==> config.mk <==
export PLATFORM = ihp-sg13g2
export DESIGN_NAME = saucer_sequencer
export DESIGN_NICKNAME = d
export VERILOG_FILES = /design/src/rtl/game_pkg.sv /design/src/rtl/lfsr16.sv /design/src/rtl/saucer_sequencer.sv
export SDC_FILE = /design/constraint.sdc
export NUM_CORES = 1
export LEC_CHECK = 0
export BUFFER_PORTS_ARGS = -buffer_cell sg13g2_buf_2
export CORE_ASPECT_RATIO = 1.1
export CORE_MARGIN = 25
export CORE_UTILIZATION = 45
export DETAILED_ROUTE_END_ITERATION = 10
export GPL_TIMING_DRIVEN = 0
export MAX_ROUTING_LAYER = Metal4
export PLACE_DENSITY_LB_ADDON = 0.12
export RECOVER_POWER = 50
export SLEW_MARGIN = 20
export SYNTH_ARGS = -nofsm -noshare
export SYNTH_HDL_FRONTEND = slang
export SYNTH_SLANG_ARGS = --single-unit
==> constraint.sdc <==
create_clock -name clk -period 4.8 [get_ports clk]
set_input_delay 0.96 -clock clk [delete_from_list [all_inputs] [get_ports clk]]
set_output_delay 0.96 -clock clk [all_outputs]
set_load 0.05 [all_outputs]
==> src/rtl/game_pkg.sv <==
// Shared game constants and types.
//   - Screen bounds and the play-mode encoding driven by the game-mode controller.
//   - Saucer bonus table, selected by the number of shots fired during a flight.
//   - Saucer life-cycle state type.
package game_pkg;

  localparam logic [10:0] SCREEN_W  = 11'd640;
  localparam logic [10:0] SCREEN_H  = 11'd480;
  localparam logic [1:0]  MODE_PLAY = 2'd2;

  localparam logic [8:0] BONUS_0 = 9'd50;
  localparam logic [8:0] BONUS_1 = 9'd100;
  localparam logic [8:0] BONUS_2 = 9'd150;
  localparam logic [8:0] BONUS_3 = 9'd300;

  typedef enum logic [1:0] {
    OFF     = 2'd0,
    WAIT    = 2'd1,
    FLY     = 2'd2,
    EXPLODE = 2'd3
  } saucer_state_t;

  // Bonus awarded for a saucer hit, indexed by the shot counter (mod 4).
  function automatic logic [8:0] bonus_for_shots(input logic [1:0] shots);
    logic [8:0] value;
    case (shots)
      2'd0:    value = BONUS_0;
      2'd1:    value = BONUS_1;
      2'd2:    value = BONUS_2;
      default: value = BONUS_3;
    endcase
    return value;
  endfunction

endpackage

==> src/rtl/lfsr16.sv <==
// 16-bit Galois LFSR (taps 16,14,13,11), free-running, one step per clock.
//   clk  : system clock
//   rst  : synchronous active-high reset, reloads SEED
//   lfsr : current register value
// SEED must be non-zero, otherwise the sequence locks at zero.
module lfsr16 #(
  parameter logic [15:0] SEED = 16'hACE1
) (
  input  logic        clk,
  input  logic        rst,
  output logic [15:0] lfsr
);

  // Right-shifting Galois form: the bit shifted out is fed back into the tap mask.
  localparam logic [15:0] TAP_MASK = 16'hB400;

  always_ff @(posedge clk) begin
    if (rst) begin
      lfsr <= SEED;
    end else begin
      lfsr <= {1'b0, lfsr[15:1]} ^ ({16{lfsr[0]}} & TAP_MASK);
    end
  end

endmodule

==> src/rtl/saucer_sequencer.sv <==
// Flying-saucer bonus target sequencer: random wait, left-moving flight,
// laser hit detection and explosion hold.
//   clk, rst          : clock, synchronous active-high reset
//   restart, mode     : game restart (level) and game mode; only mode 2 plays
//   frame_tick        : one-cycle pulse per VGA frame, paces all timing
//   laser_active/fire : spaceship laser in flight / fired this cycle
//   laser_x, laser_y  : laser position
//   saucer_x          : saucer x-centre for the renderer
//   saucer_visible    : saucer flying
//   saucer_exploding  : explosion being shown
//   score_pulse       : one-cycle award strobe, score_value valid with it
//   score_value       : bonus points, holds between awards
//   laser_kill        : one-cycle strobe telling the laser logic to consume the shot
module saucer_sequencer
  import game_pkg::*;
#(
  parameter logic [10:0] START_X         = 11'd680,
  parameter logic [10:0] STEP            = 11'd1,
  parameter logic [3:0]  FRAMES_PER_STEP = 4'd3,
  parameter logic [10:0] MIN_WAIT        = 11'd600,
  parameter logic [5:0]  EXPLODE_FRAMES  = 6'd30,
  parameter logic [10:0] HALF_LEN        = 11'd20,
  parameter logic [10:0] SAUCER_TOP      = 11'd50,
  parameter logic [10:0] SAUCER_BOTTOM   = 11'd66,
  parameter logic [15:0] LFSR_SEED       = 16'hACE1
) (
  input  logic        clk,
  input  logic        rst,
  input  logic        restart,
  input  logic [1:0]  mode,
  input  logic        frame_tick,
  input  logic        laser_active,
  input  logic        laser_fire,
  input  logic [10:0] laser_x,
  input  logic [10:0] laser_y,
  output logic [10:0] saucer_x,
  output logic        saucer_visible,
  output logic        saucer_exploding,
  output logic        score_pulse,
  output logic [8:0]  score_value,
  output logic        laser_kill
);

  saucer_state_t state_q, state_d;
  logic [10:0]   x_d;
  logic [10:0]   wait_q, wait_d;
  logic [3:0]    div_q, div_d;
  logic [5:0]    exp_q, exp_d;
  logic [1:0]    shot_q, shot_d;
  logic          score_d, kill_d;
  logic [8:0]    value_d;
  logic [15:0]   lfsr_value;
  logic [10:0]   wait_load;
  logic          hit;
  logic          unused_lfsr_hi;

  lfsr16 #(.SEED(LFSR_SEED)) u_lfsr (
    .clk  (clk),
    .rst  (rst),
    .lfsr (lfsr_value)
  );

  assign wait_load      = MIN_WAIT + {2'b00, lfsr_value[8:0]};
  assign unused_lfsr_hi = ^lfsr_value[15:9];

  // Hitbox in 12-bit signed so the left edge may go negative near x=0.
  logic signed [11:0] sx, lx, ly;
  assign sx = $signed({1'b0, saucer_x});
  assign lx = $signed({1'b0, laser_x});
  assign ly = $signed({1'b0, laser_y});

  assign hit = laser_active
            && (ly >= $signed({1'b0, SAUCER_TOP}))
            && (ly <= $signed({1'b0, SAUCER_BOTTOM}))
            && (lx >= sx - $signed({1'b0, HALF_LEN}))
            && (lx <= sx + $signed({1'b0, HALF_LEN}));

  always_comb begin
    state_d = state_q;
    x_d     = saucer_x;
    wait_d  = wait_q;
    div_d   = div_q;
    exp_d   = exp_q;
    shot_d  = shot_q;
    score_d = 1'b0;
    kill_d  = 1'b0;
    value_d = score_value;

    if (restart || (mode != MODE_PLAY)) begin
      state_d = OFF;
      x_d     = START_X;
      wait_d  = '0;
      div_d   = '0;
      exp_d   = '0;
      shot_d  = '0;
      value_d = '0;
    end else begin
      unique case (state_q)
        OFF: begin
          state_d = WAIT;
          wait_d  = wait_load;
        end
        WAIT: begin
          if (frame_tick) begin
            if (wait_q == 11'd1) begin
              state_d = FLY;
              x_d     = START_X;
              div_d   = '0;
              shot_d  = '0;
            end else begin
              wait_d = wait_q - 11'd1;
            end
          end
        end
        FLY: begin
          // A hit pre-empts movement, exit and shot counting in the same cycle.
          if (hit) begin
            state_d = EXPLODE;
            exp_d   = '0;
            score_d = 1'b1;
            kill_d  = 1'b1;
            value_d = bonus_for_shots(shot_q);
          end else begin
            if (laser_fire) begin
              shot_d = shot_q + 2'd1;
            end
            if (frame_tick) begin
              if (div_q == FRAMES_PER_STEP - 4'd1) begin
                div_d = '0;
                if (saucer_x < STEP) begin
                  state_d = WAIT;
                  wait_d  = wait_load;
                end else begin
                  x_d = saucer_x - STEP;
                end
              end else begin
                div_d = div_q + 4'd1;
              end
            end
          end
        end
        EXPLODE: begin
          if (frame_tick) begin
            if (exp_q == EXPLODE_FRAMES - 6'd1) begin
              state_d = WAIT;
              wait_d  = wait_load;
            end else begin
              exp_d = exp_q + 6'd1;
            end
          end
        end
        default: state_d = OFF;
      endcase
    end
  end

  always_ff @(posedge clk) begin
    if (rst) begin
      state_q          <= OFF;
      saucer_x         <= START_X;
      wait_q           <= '0;
      div_q            <= '0;
      exp_q            <= '0;
      shot_q           <= '0;
      score_pulse      <= 1'b0;
      laser_kill       <= 1'b0;
      score_value      <= '0;
      saucer_visible   <= 1'b0;
      saucer_exploding <= 1'b0;
    end else begin
      state_q          <= state_d;
      saucer_x         <= x_d;
      wait_q           <= wait_d;
      div_q            <= div_d;
      exp_q            <= exp_d;
      shot_q           <= shot_d;
      score_pulse      <= score_d;
      laser_kill       <= kill_d;
      score_value      <= value_d;
      saucer_visible   <= (state_d == FLY);
      saucer_exploding <= (state_d == EXPLODE);
    end
  end

endmodule

== Word-level counts from Yosys, hierarchy flattened ==
Cells that the tools add are included.
Operators by class
  add/subtract/negate cells: 8
  magnitude comparators: 5
  equal/unequal tests: 24
  muxes and demuxes: 43
  bitwise logic cells: 2
  reductions and logical operators: 17
Operator list (number)
  $mux 11: 14
  $pmux 11 s4: 1
  $ne 2x2->1 const B: 14
  $pmux 9 s3: 1
  $mux 2: 13
  $pmux 11 s2: 1
  $sub 11x1->11 const B: 2
  $mux 4: 5
  $mux 6: 3
  $xor 15x16->16: 1
  $add 11x5->12 const B: 1
  $ge 12x12->1: 1
  $le 12x12->1: 1
  $pmux 6 s2: 1
  $sub 11x5->12 const B: 1
  $add 10x9->11 const A: 1
  $eq 11x1->1 const B: 1
  $ge 11x6->1 const B: 1
  $le 11x7->1 const B: 1
  $lt 11x1->1 const B: 1
  $eq 2x2->1 const B: 5
  $reduce_and 5->1: 2
  $pmux 2 s4: 1
  $pmux 4 s2: 1
  other kinds (19): 25
Storage, ports and cells
  register bits after elaboration: 64
  output and inout bits: 24
  logic and storage cells: 110

== Logic depth before layout (Yosys ltp) ==
Gate-level depths: netlist of the first run.
  depth after elaboration: 9
  gate-level depth with buffers: 14
  gate-level depth less buffers: 10

== Cells and area by module ==
A second synthesis of the first run with hierarchy kept.
Unflattened totals
  cells, all modules: 574
  area, all modules: 7912.4 um^2
By module, submodules not included
  saucer_sequencer: instances 1, cells an instance 537, area an instance 6900.0 um^2
  lfsr16: instances 1, cells an instance 37, area an instance 1012.4 um^2

== Worst setup path after synthesis of the first run ==
No wires, ideal clock.
  kind: input to register
  start point: input laser_x[8]
  end point: register exp_q[5]
  data arrival time: 2.345 ns
  required time: 4.678 ns
  path slack: 2.334 ns
  cell stages on the path: 12
  cells stage by stage: buf_1 nand2b_1 o21ai_1 a221oi_1 nand4_1 a221oi_1 nor3_1 o21ai_1 buf_4 a21oi_1 nor3_2 mux2_1
Between the ends
  cells in the longest elaborated chain, start to end: 5
  elaborated cells on any way between the ends: 6
  classes of those cells: order compare: 2; eq/ne: 1; reduce/logical: 3
Ends and longest elaborated chain
  from (decl): RTL line saucer_sequencer.sv:34  | input logic [10:0] laser_x,
  $ge 12x12->1: RTL line saucer_sequencer.sv:75  | && (lx >= sx - $signed({1'b0, HALF_LEN}))
  $logic_and 1x1->1: RTL line saucer_sequencer.sv:75
  $logic_and 1x1->1 (*): RTL line saucer_sequencer.sv:76  | && (lx <= sx + $signed({1'b0, HALF_LEN}));
  $ne 2x2->1 (no line) (*)
  $reduce_and 4->1 (no line) (*)
  to (signal assigned): RTL line saucer_sequencer.sv:175  | exp_q <= exp_d;
  to (decl): RTL line saucer_sequencer.sv:48  | logic [5:0] exp_q, exp_d;
Mark *: on every way between the ends. The rest lies on a longest branch, timed or not.
A chain may end at the register's enable or synchronous reset.

== Worst setup path after layout of the first run ==
  start point: input laser_x[3]
  end point: register saucer_x[4]
Between the ends
  cells in the longest elaborated chain, start to end: 5
  elaborated cells on any way between the ends: 6
  classes of those cells: order compare: 2; eq/ne: 1; reduce/logical: 3
Ends and longest elaborated chain
  $ge 12x12->1: RTL line saucer_sequencer.sv:75
  $logic_and 1x1->1: RTL line saucer_sequencer.sv:75
  $logic_and 1x1->1 (*): RTL line saucer_sequencer.sv:76
  $ne 2x2->1 (no line) (*)
  $reduce_and 7->1 (no line) (*)
  to (signal assigned): RTL line saucer_sequencer.sv:160  | saucer_x <= START_X;
  to (signal assigned): RTL line saucer_sequencer.sv:172  | saucer_x <= x_d;
  to (decl): RTL line saucer_sequencer.sv:36  | output logic [10:0] saucer_x,
Marked as above.

==> PnR_summary.wiki, run 1 <==
{| class="wikitable"
! Metric !! Value
|-
| Max Transition Viols Final || 0
|-
| Worst vdd ir || roughly 3.8 mV
|-
| Drt pass-1 iters || 4
|-
| Cell area after synthesis || 7628 sq um
|-
| Crit path largest cell delay || 270 ps
|-
| Clock tree from TritonCTS || done
|-
| Final ANT Viol Nets || 0
|-
| Leftover overflow at the end of global routing || 0
|-
| Top FF cell, synth || sg13g2_dfrbpq_1
|-
| CP max stage cell || sg13g2_dlygate4sd2_1
|-
| Total area of multi-input combinational cells || ~4000 sq um
|-
| End of the worst register-to-register path || saucer_x[4]$_SDFFE_PP0P_
|-
| CP startpoint kind || input pin
|-
| Overall die area || 32480 sq um
|-
| Area growth from synthesis to layout || 18.05%
|-
| Sequential cell area || 2988 sq um
|-
| Required time at the worst-slack endpoint || 5000 ps
|-
| Buf+Inv Stages, Crit Path || 5
|-
| Final critical delay including setup and external delays || 2883 ps
|-
| Number of library cell types mapped by synthesis || 38
|-
| Critical path start-end classification || input pin to register
|-
| Number of hold buffers added after cts || 0
|-
| Critical path fanouts, max || 8
|-
| Max transition margin || roughly 81%
|-
| Final worst-path setup slack || 1917 ps
|-
| MaxCap Viol Count || 0
|-
| Total power of the final layout || 1.159 mW
|-
| Number of DRC violations after detailed-routing iteration 0 || 260
|-
| TritonCTS Buffers || 17
|-
| Number of buffers on the longest clock path || 2
|-
| Number of buffers added on ports || 47
|-
| Commonest non-fill, non-tap cell in the layout || sg13g2_buf_1
|-
| Final design utilization || 55.18%
|-
| Post-Route WL || ~16000 microns
|-
| Antenna violations before repair || 0
|-
| Final cycle utilization of the critical path || 60.07%
|-
| Achievable clock frequency || roughly 350 MHz
|-
| Diode count || 0
|-
| Setup repair after global routing missed its margin || false
|-
| Routed len/inst || 22.40 microns
|-
| DP Wirelength || between 10000 and 15000 microns
|-
| Reg2reg start || saucer_x[3]$_SDFFE_PP1P_
|-
| Share of the yosys chip area belonging to registers || between 30 and 40%
|-
| Leakage || 491.8 nW
|-
| Post-Synthesis Cells || 546
|-
| Maximum number of pins on one net before global-route repair || 17
|-
| Status || finished with violations
|-
| Hold Crit Class || register to register
|-
| Total cell area at the placement stage || between 8000 and 9000 sq um
|-
| Wire length of the first global-routing pass || roughly 25000 microns
|-
| Critical-path cell list || buf_2 -> xnor2_1 -> xnor2_1 -> a21oi_1 -> a221oi_1 -> a221oi_1 -> nor3_1 -> o21ai_1 -> dlygate4sd2_1 -> buf_1 -> a221oi_1 -> buf_4 -> buf_1 -> a21oi_1 -> a21o_1
|-
| Average vias per placed instance || roughly 5.9
|-
| Via count of the first global-routing pass || 4029
|-
| Synth warn || 1
|-
| Setup repair bufs after CTS || 0
|-
| Top Family by Delay on Critical Path || compound AO/OA/AOI/OAI gates
|-
| Taps Inserted || 0
|-
| Post-layout instance area || about 9000 sq um
|-
| Latest clock arrival within the worst-skew pair || 320 ps
|-
| Clock transition at path regs || roughly 30 ps
|-
| Top cell by count, worst path || sg13g2_a221oi_1
|-
| Area of the core || between 15000 and 20000 sq um
|-
| Worst hold path cell count || 1
|-
| Max-fanout violation count || 1
|-
| Worst-case register-to-register setup slack || 2040 ps
|-
| Worst-case setup slack after placement || 1713 ps
|-
| Capturing element type of the critical path || register
|-
| Violations in the final reports || fanout limit
|-
| Die Span Y || ~190 microns
|-
| Total number of vias || 4109
|-
| Hold wc startpoint || u_lfsr.lfsr[9]$_SDFF_PP0_
|-
| Final-stage net count || 724
|-
| Worst Max-Slew Pin Slew || ~470 ps
|-
| Finish-stage setup viols || 0
|-
| Synthesized flop and latch total || 61
|-
| Fraction of final layout cells sized beyond drive strength 1 || a little over a tenth
|-
| R2R cell count || 16
|-
| All-Layer GR Usage || 9.105%
|-
| Fillcell total || 966
|-
| Row cnt || 35
|-
| Clk root buf || sg13g2_buf_4
|-
| CP Data Arrival Time || 3090 ps
|-
| Hold endpoint || u_lfsr.lfsr[8]$_SDFF_PP0_
|-
| Initial standard-cell utilization of the core || around 47%
|-
| Power density relative to cell area || 128.7 nW/um^2
|-
| DR DRC count || 0
|-
| Hold violation count in the final report || 0
|-
| Die extent in x || 174.1 microns
|-
| Setup clock skew after layout || 3.822 ps
|-
| Setup total negative slack || 0 ps
|-
| Commonest non-fill, non-tap cells in the layout || sg13g2_buf_1 (73), sg13g2_dfrbpq_1 (61), sg13g2_tiehi (61)
|-
| Number of clock sinks || 61
|-
| Total I/O pin count || 54
|-
| Last weighted congestion value of the routability-driven placer || roughly 0.66
|-
| Average cell area after synthesis || 13.97 sq um
|-
| CTS-repair resized insts || 0
|-
| CTS H-tree lvls || 4
|}
per-layer routing:
layer   track usage, %  vias to the layer above  routed length, microns
Metal3           10.15                      110                    6819
Metal4               0                        0                     492
Metal2           16.83                     1832                    8254
Metal1               -                     2167                       -
Metal5               -                        -                       0
area by class of cell:
type,instances,area share (%)
multi-input cells,403,44.39
flip-flops and latches,61,33.19
repair buffers,69,6.045
tie cells,62,4.997
plain buffers,47,4.856
clock buffers,17,4.352
inverters,33,1.995
clock inverters,3,0.1813
worst max path at each step:
stage	from	slack, ps	cells past startpoint	to
final	laser_x[3]	1920	15	saucer_x[4]$_SDFFE_PP0P_
after global routing	laser_x[3]	1740	15	saucer_x[4]$_SDFFE_PP0P_
after CTS	laser_x[4]	2050	15	saucer_x[9]$_SDFFE_PP1P_
after detailed placement	laser_x[3]	1710	15	saucer_x[4]$_SDFFE_PP0P_
after global placement	laser_x[4]	2010	12	wait_q[8]$_SDFFE_PP0P_
after floorplan	laser_x[8]	2330	12	exp_q[5]$_SDFFE_PP0P_
flip-flops by register name, summed over array words and instances, names as in the netlist, 2 cells and up:
| signal | count |
|---|---|
| exp_q | 6 |
| saucer_x | 11 |
| wait_q | 11 |
| div_q | 4 |
| score_value | 6 |
| shot_q | 2 |
| state_q | 2 |
| u_lfsr.lfsr | 16 |
where the power goes:
group	switching (mW)	internal [mW]
Combinational	0.0427	0.0282
Sequential	0.00374	0.690
Clock	0.142	0.252
synthesized netlist by cell type, types with 4 or more instances:
cell type	instances	area share, %
sg13g2_xor2_1	7	1.3
sg13g2_and2_1	21	2.5
sg13g2_buf_1	28	2.7
sg13g2_nand3_1	17	2.0
sg13g2_a21oi_1	47	5.6
sg13g2_a21o_1	10	1.7
sg13g2_dfrbpq_1	61	39
sg13g2_nor2b_1	22	2.6
sg13g2_buf_4	6	1.1
sg13g2_and3_1	5	0.83
sg13g2_nor3_2	4	0.86
sg13g2_nor2_1	39	3.7
sg13g2_buf_2	11	1.3
sg13g2_nand4_1	4	0.57
sg13g2_or3_1	4	0.67
sg13g2_inv_1	33	2.4
sg13g2_or4_1	4	0.76
sg13g2_a21oi_2	5	0.95
sg13g2_nand2b_1	19	2.3
sg13g2_nor4_1	9	1.3
sg13g2_a221oi_1	19	3.6
sg13g2_a22oi_1	9	1.3
sg13g2_mux2_1	6	1.4
sg13g2_nand2_1	38	3.6
sg13g2_xnor2_1	10	1.9
sg13g2_o21ai_1	53	6.3
sg13g2_nor3_1	30	3.6
sg13g2_or2_1	10	1.2
cell families after synthesis:
group | synth area share (%)
buf+inv | 8.088
flops | 39.18
simple gates | 28.09
mux | 1.427
compound gates | 19.79
other cells | 0.1903
xor+xnor | 3.235
per-stage QoR:
step                      cells  hold slack [ps]
after global routing        695            268.3
after detailed placement    675            252.1
after global placement      653            249.2
after floorplan             606            246.4
after CTS                   695            262.2
final                       695            260.2
Power figures use the tool's default switching activity.
==> run 2, diff against run 1 <==
- ABC_AREA: unset -> 1
- clock period: 4.8 -> 2.45 ns (I/O delays scaled with it)
==> PnR_summary.wiki, run 2 <==
{| class="wikitable"
! Metric !! Value
|-
| Status || finished with violations
|-
| Violations in the final reports || fanout limit
|-
| Die extent in x || 171.2 microns
|-
| Length of routed Metal3 wiring || just under 6000 microns
|-
| Max transition margin || 85.94%
|-
| Total placed cells including tap cells || 693
|-
| Sequential cell area || between 2000 and 3000 sq um
|-
| Drt pass-1 iters || 4
|-
| Area growth from synthesis to layout || 20.39%
|-
| Die Span Y || 183.3 microns
|-
| Required time at the worst-slack endpoint || 2650 ps
|-
| Max Transition Viols Final || 0
|-
| Total number of vias || between 3000 and 4000
|-
| Final-stage net count || around 750
|-
| Worst hold slack || 262.8 ps
|-
| R2R cell count || 26
|-
| Fraction of final layout cells sized beyond drive strength 1 || 14.19%
|-
| Non-filler instance count after layout || 719
|-
| Commonest non-fill, non-tap cells in the layout || sg13g2_nand2_1 (110), sg13g2_inv_1 (68), sg13g2_nor2_1 (62)
|-
| Topmost layer with routed signal wires || Metal4
|-
| Synth warn || 1
|-
| Cell area after synthesis || slightly above 7000 sq um
|-
| Worst-case setup slack after placement || -237.5 ps
|-
| Number of buffers on the longest clock path || 2
|-
| Diode count || 0
|-
| MaxCap Viol Count || 0
|-
| Total I/O pin count || 54
|-
| Leftover overflow at the end of global routing || 0
|-
| Top FF cell, synth || sg13g2_dfrbpq_1
|-
| DP Wirelength || 11380 microns
|-
| Most instantiated library cell after synthesis || sg13g2_nand2_1
|-
| Synthesized flop and latch total || 61
|-
| Top cell by count, worst path || sg13g2_nand2_2
|-
| Number of clock sinks || 61
|-
| Buf+Inv Stages, Crit Path || 8
|-
| Worst path depth || 26
|-
| Cell type with the largest total area after synthesis || sg13g2_dfrbpq_1
|-
| Antenna violations before repair || 0
|-
| Metal2 wire length || between 7000 and 8000 microns
|-
| Critical path start-end classification || register to register
|-
| Area share of the largest cell type after synthesis || 41.11%
|-
| Routed len/inst || 19.42 microns
|-
| CP Data Arrival Time || roughly 2400 ps
|-
| Capturing element type of the critical path || register
|-
| Number of buffers added on ports || 52
|-
| Number of library cell types mapped by synthesis || 32
|-
| Clock tree from TritonCTS || done
|-
| Worst Max-Slew Pin Slew || 352.6 ps
|-
| Final worst-path setup slack || 213.0 ps
|-
| Final critical delay including setup and external delays || 2237 ps
|-
| All-Layer GR Usage || 8.668%
|-
| Total cell area at the placement stage || 8285 sq um
|-
| Clk root buf || sg13g2_buf_4
|-
| Total area of multi-input combinational cells || 3585 sq um
|-
| Commonest non-fill, non-tap cell in the layout || sg13g2_nand2_1
|-
| Crit path largest cell delay || 200 ps
|-
| Clock transition at path regs || roughly 30 ps
|-
| Share of cell area taken by muxes after synthesis || 0%
|-
| Setup total negative slack || 0 ps
|-
| Average cell area after synthesis || 12.84 sq um
|-
| Average vias per placed instance || 5.278
|-
| Fillcell total || 936
|-
| Final ANT Viol Nets || 0
|-
| Number of DRC violations after detailed-routing iteration 0 || around 250
|-
| Latest clock arrival within the worst-skew pair || approximately 330 ps
|-
| Worst hold path cell count || 1
|-
| Post-Route WL || 13970 microns
|-
| Post-layout instance area || between 8000 and 9000 sq um
|-
| CTS H-tree lvls || 4
|-
| Last weighted congestion value of the routability-driven placer || roughly 0.63
|-
| Maximum number of pins on one net before global-route repair || 17
|-
| Top Family by Delay on Critical Path || simple AND/OR/NAND/NOR gates
|-
| CP startpoint kind || register
|-
| Via count of the first global-routing pass || 3784
|-
| Row cnt || 34
|-
| Leakage || 452.0 nW
|-
| Final design utilization || 56.52%
|-
| Area contributors post-synth || sg13g2_dfrbpq_1 (41%), sg13g2_nand2_1 (11%), sg13g2_a21oi_1 (6.5%)
|-
| Area of the core || 15480 sq um
|-
| Compound-cell area share of the yosys netlist || 10.23%
|-
| Register ranked first by flip-flop count || u_lfsr.lfsr
|-
| Hold Crit Class || register to register
|-
| Finish-stage setup viols || 0
|-
| Achievable clock frequency || 447.0 MHz
|-
| Synth top cells by count || sg13g2_nand2_1 (113), sg13g2_inv_1 (65), sg13g2_nor2_1 (62)
|-
| Dominant combinational cell family by area after synthesis || simple AND/OR/NAND/NOR gates
|-
| Fraction of the mapped netlist area in simple logic gates || 36.55%
|-
| Worst vdd ir || 3.123 mV
|-
| Max-fanout violation count || 1
|-
| Initial standard-cell utilization of the core || 46.94%
|-
| Total power of the final layout || 2.253 mW
|-
| Number of flip-flops in the largest register || 16
|-
| Overall die area || about 31000 sq um
|-
| CP max stage cell || sg13g2_dfrbpq_2
|-
| Final cycle utilization of the critical path || 91.31%
|-
| Hold violation count in the final report || 0
|-
| Critical path fanouts, max || 8
|-
| Share of the yosys chip area belonging to registers || 41.11%
|-
| Taps Inserted || 0
|-
| Post-synthesis share of cell area spent on xor and xnor gates || 2.396%
|-
| DR DRC count || 0
|-
| Setup clock skew after layout || 5.933 ps
|-
| Wire length of the first global-routing pass || 22660 microns
|-
| Registers with the highest flip-flop counts || u_lfsr.lfsr: 16 flops, saucer_x: 11 flops, wait_q: 11 flops
|-
| Power density relative to cell area || 257.5 nW/um^2
|-
| Sum of Metal4 wire segment lengths after detailed routing || between 300 and 400 microns
|-
| TritonCTS Buffers || 17
|-
| Post-Synthesis Cells || 566
|}
==> run 2: changes by cell type after synthesis, moves of 15 or more <==
cell / before / now
sg13g2_inv_1: 33 / 65
sg13g2_o21ai_1: 53 / 22
sg13g2_nand2_1: 38 / 113
sg13g2_nor2_1: 39 / 62
sg13g2_nand3_1: 17 / 48
sg13g2_and2_1: 21 / 2
sg13g2_nand2_2: 1 / 16
sg13g2_buf_1: 28 / 13
sg13g2_a221oi_1: 19 / 0
==> run 2: worst paths after layout <==
path	from	slack, ps	endpoint
hold reg to reg	u_lfsr.lfsr[10]$_SDFF_PP1_	260	u_lfsr.lfsr[9]$_SDFF_PP0_
setup / recovery	saucer_x[2]$_SDFFE_PP0P_	210	saucer_x[1]$_SDFFE_PP0P_
hold / removal	u_lfsr.lfsr[10]$_SDFF_PP1_	260	u_lfsr.lfsr[9]$_SDFF_PP0_
setup reg to reg	saucer_x[2]$_SDFFE_PP0P_	210	saucer_x[1]$_SDFFE_PP0P_
==> run 2: timing repair <==
item	4_1_cts	5_1_grt
pin swaps	1	11
setup endpoints to repair	21	21
setup buffers	1	5
resized for setup	5	10
gates cloned	0	0
hold buffers	0	0
==> run 2: cells by family (layout without fill, tap and decap cells) <==
logic type / after synthesis / in the layout
AOI/OAI and AO/OA: 80 / 80
buffers and inverters: 94 / 187
DFF: 61 / 61
other: 2 / 62
and+or+nand+nor: 317 / 317
xor gates and xnor gates: 12 / 12
==> run 2: metal layers <==
layer   vias to the layer above  global-route usage (%)
Metal1                     2109                       -
Metal2                     1632                   16.27
Metal3                       54                   9.388
Metal4                        0                  0.1567
Metal5                        -                       -
==> run 2: layout make-up <==
type	instances	area share (%)
clock buffers	17	4.479
plain buffers	22	3.110
multi-input cells	409	40.97
clock inverters	3	0.1866
tie cells	62	5.142
inverters	72	4.790
repair buffers	73	7.153
flip-flops and latches	61	34.17
==> run 2: power breakdown <==
group	internal (mW)	switching (mW)	total, mW
registers	1.35	0.00768	1.36
logic	0.0493	0.0681	0.117
clock network	0.495	0.283	0.778
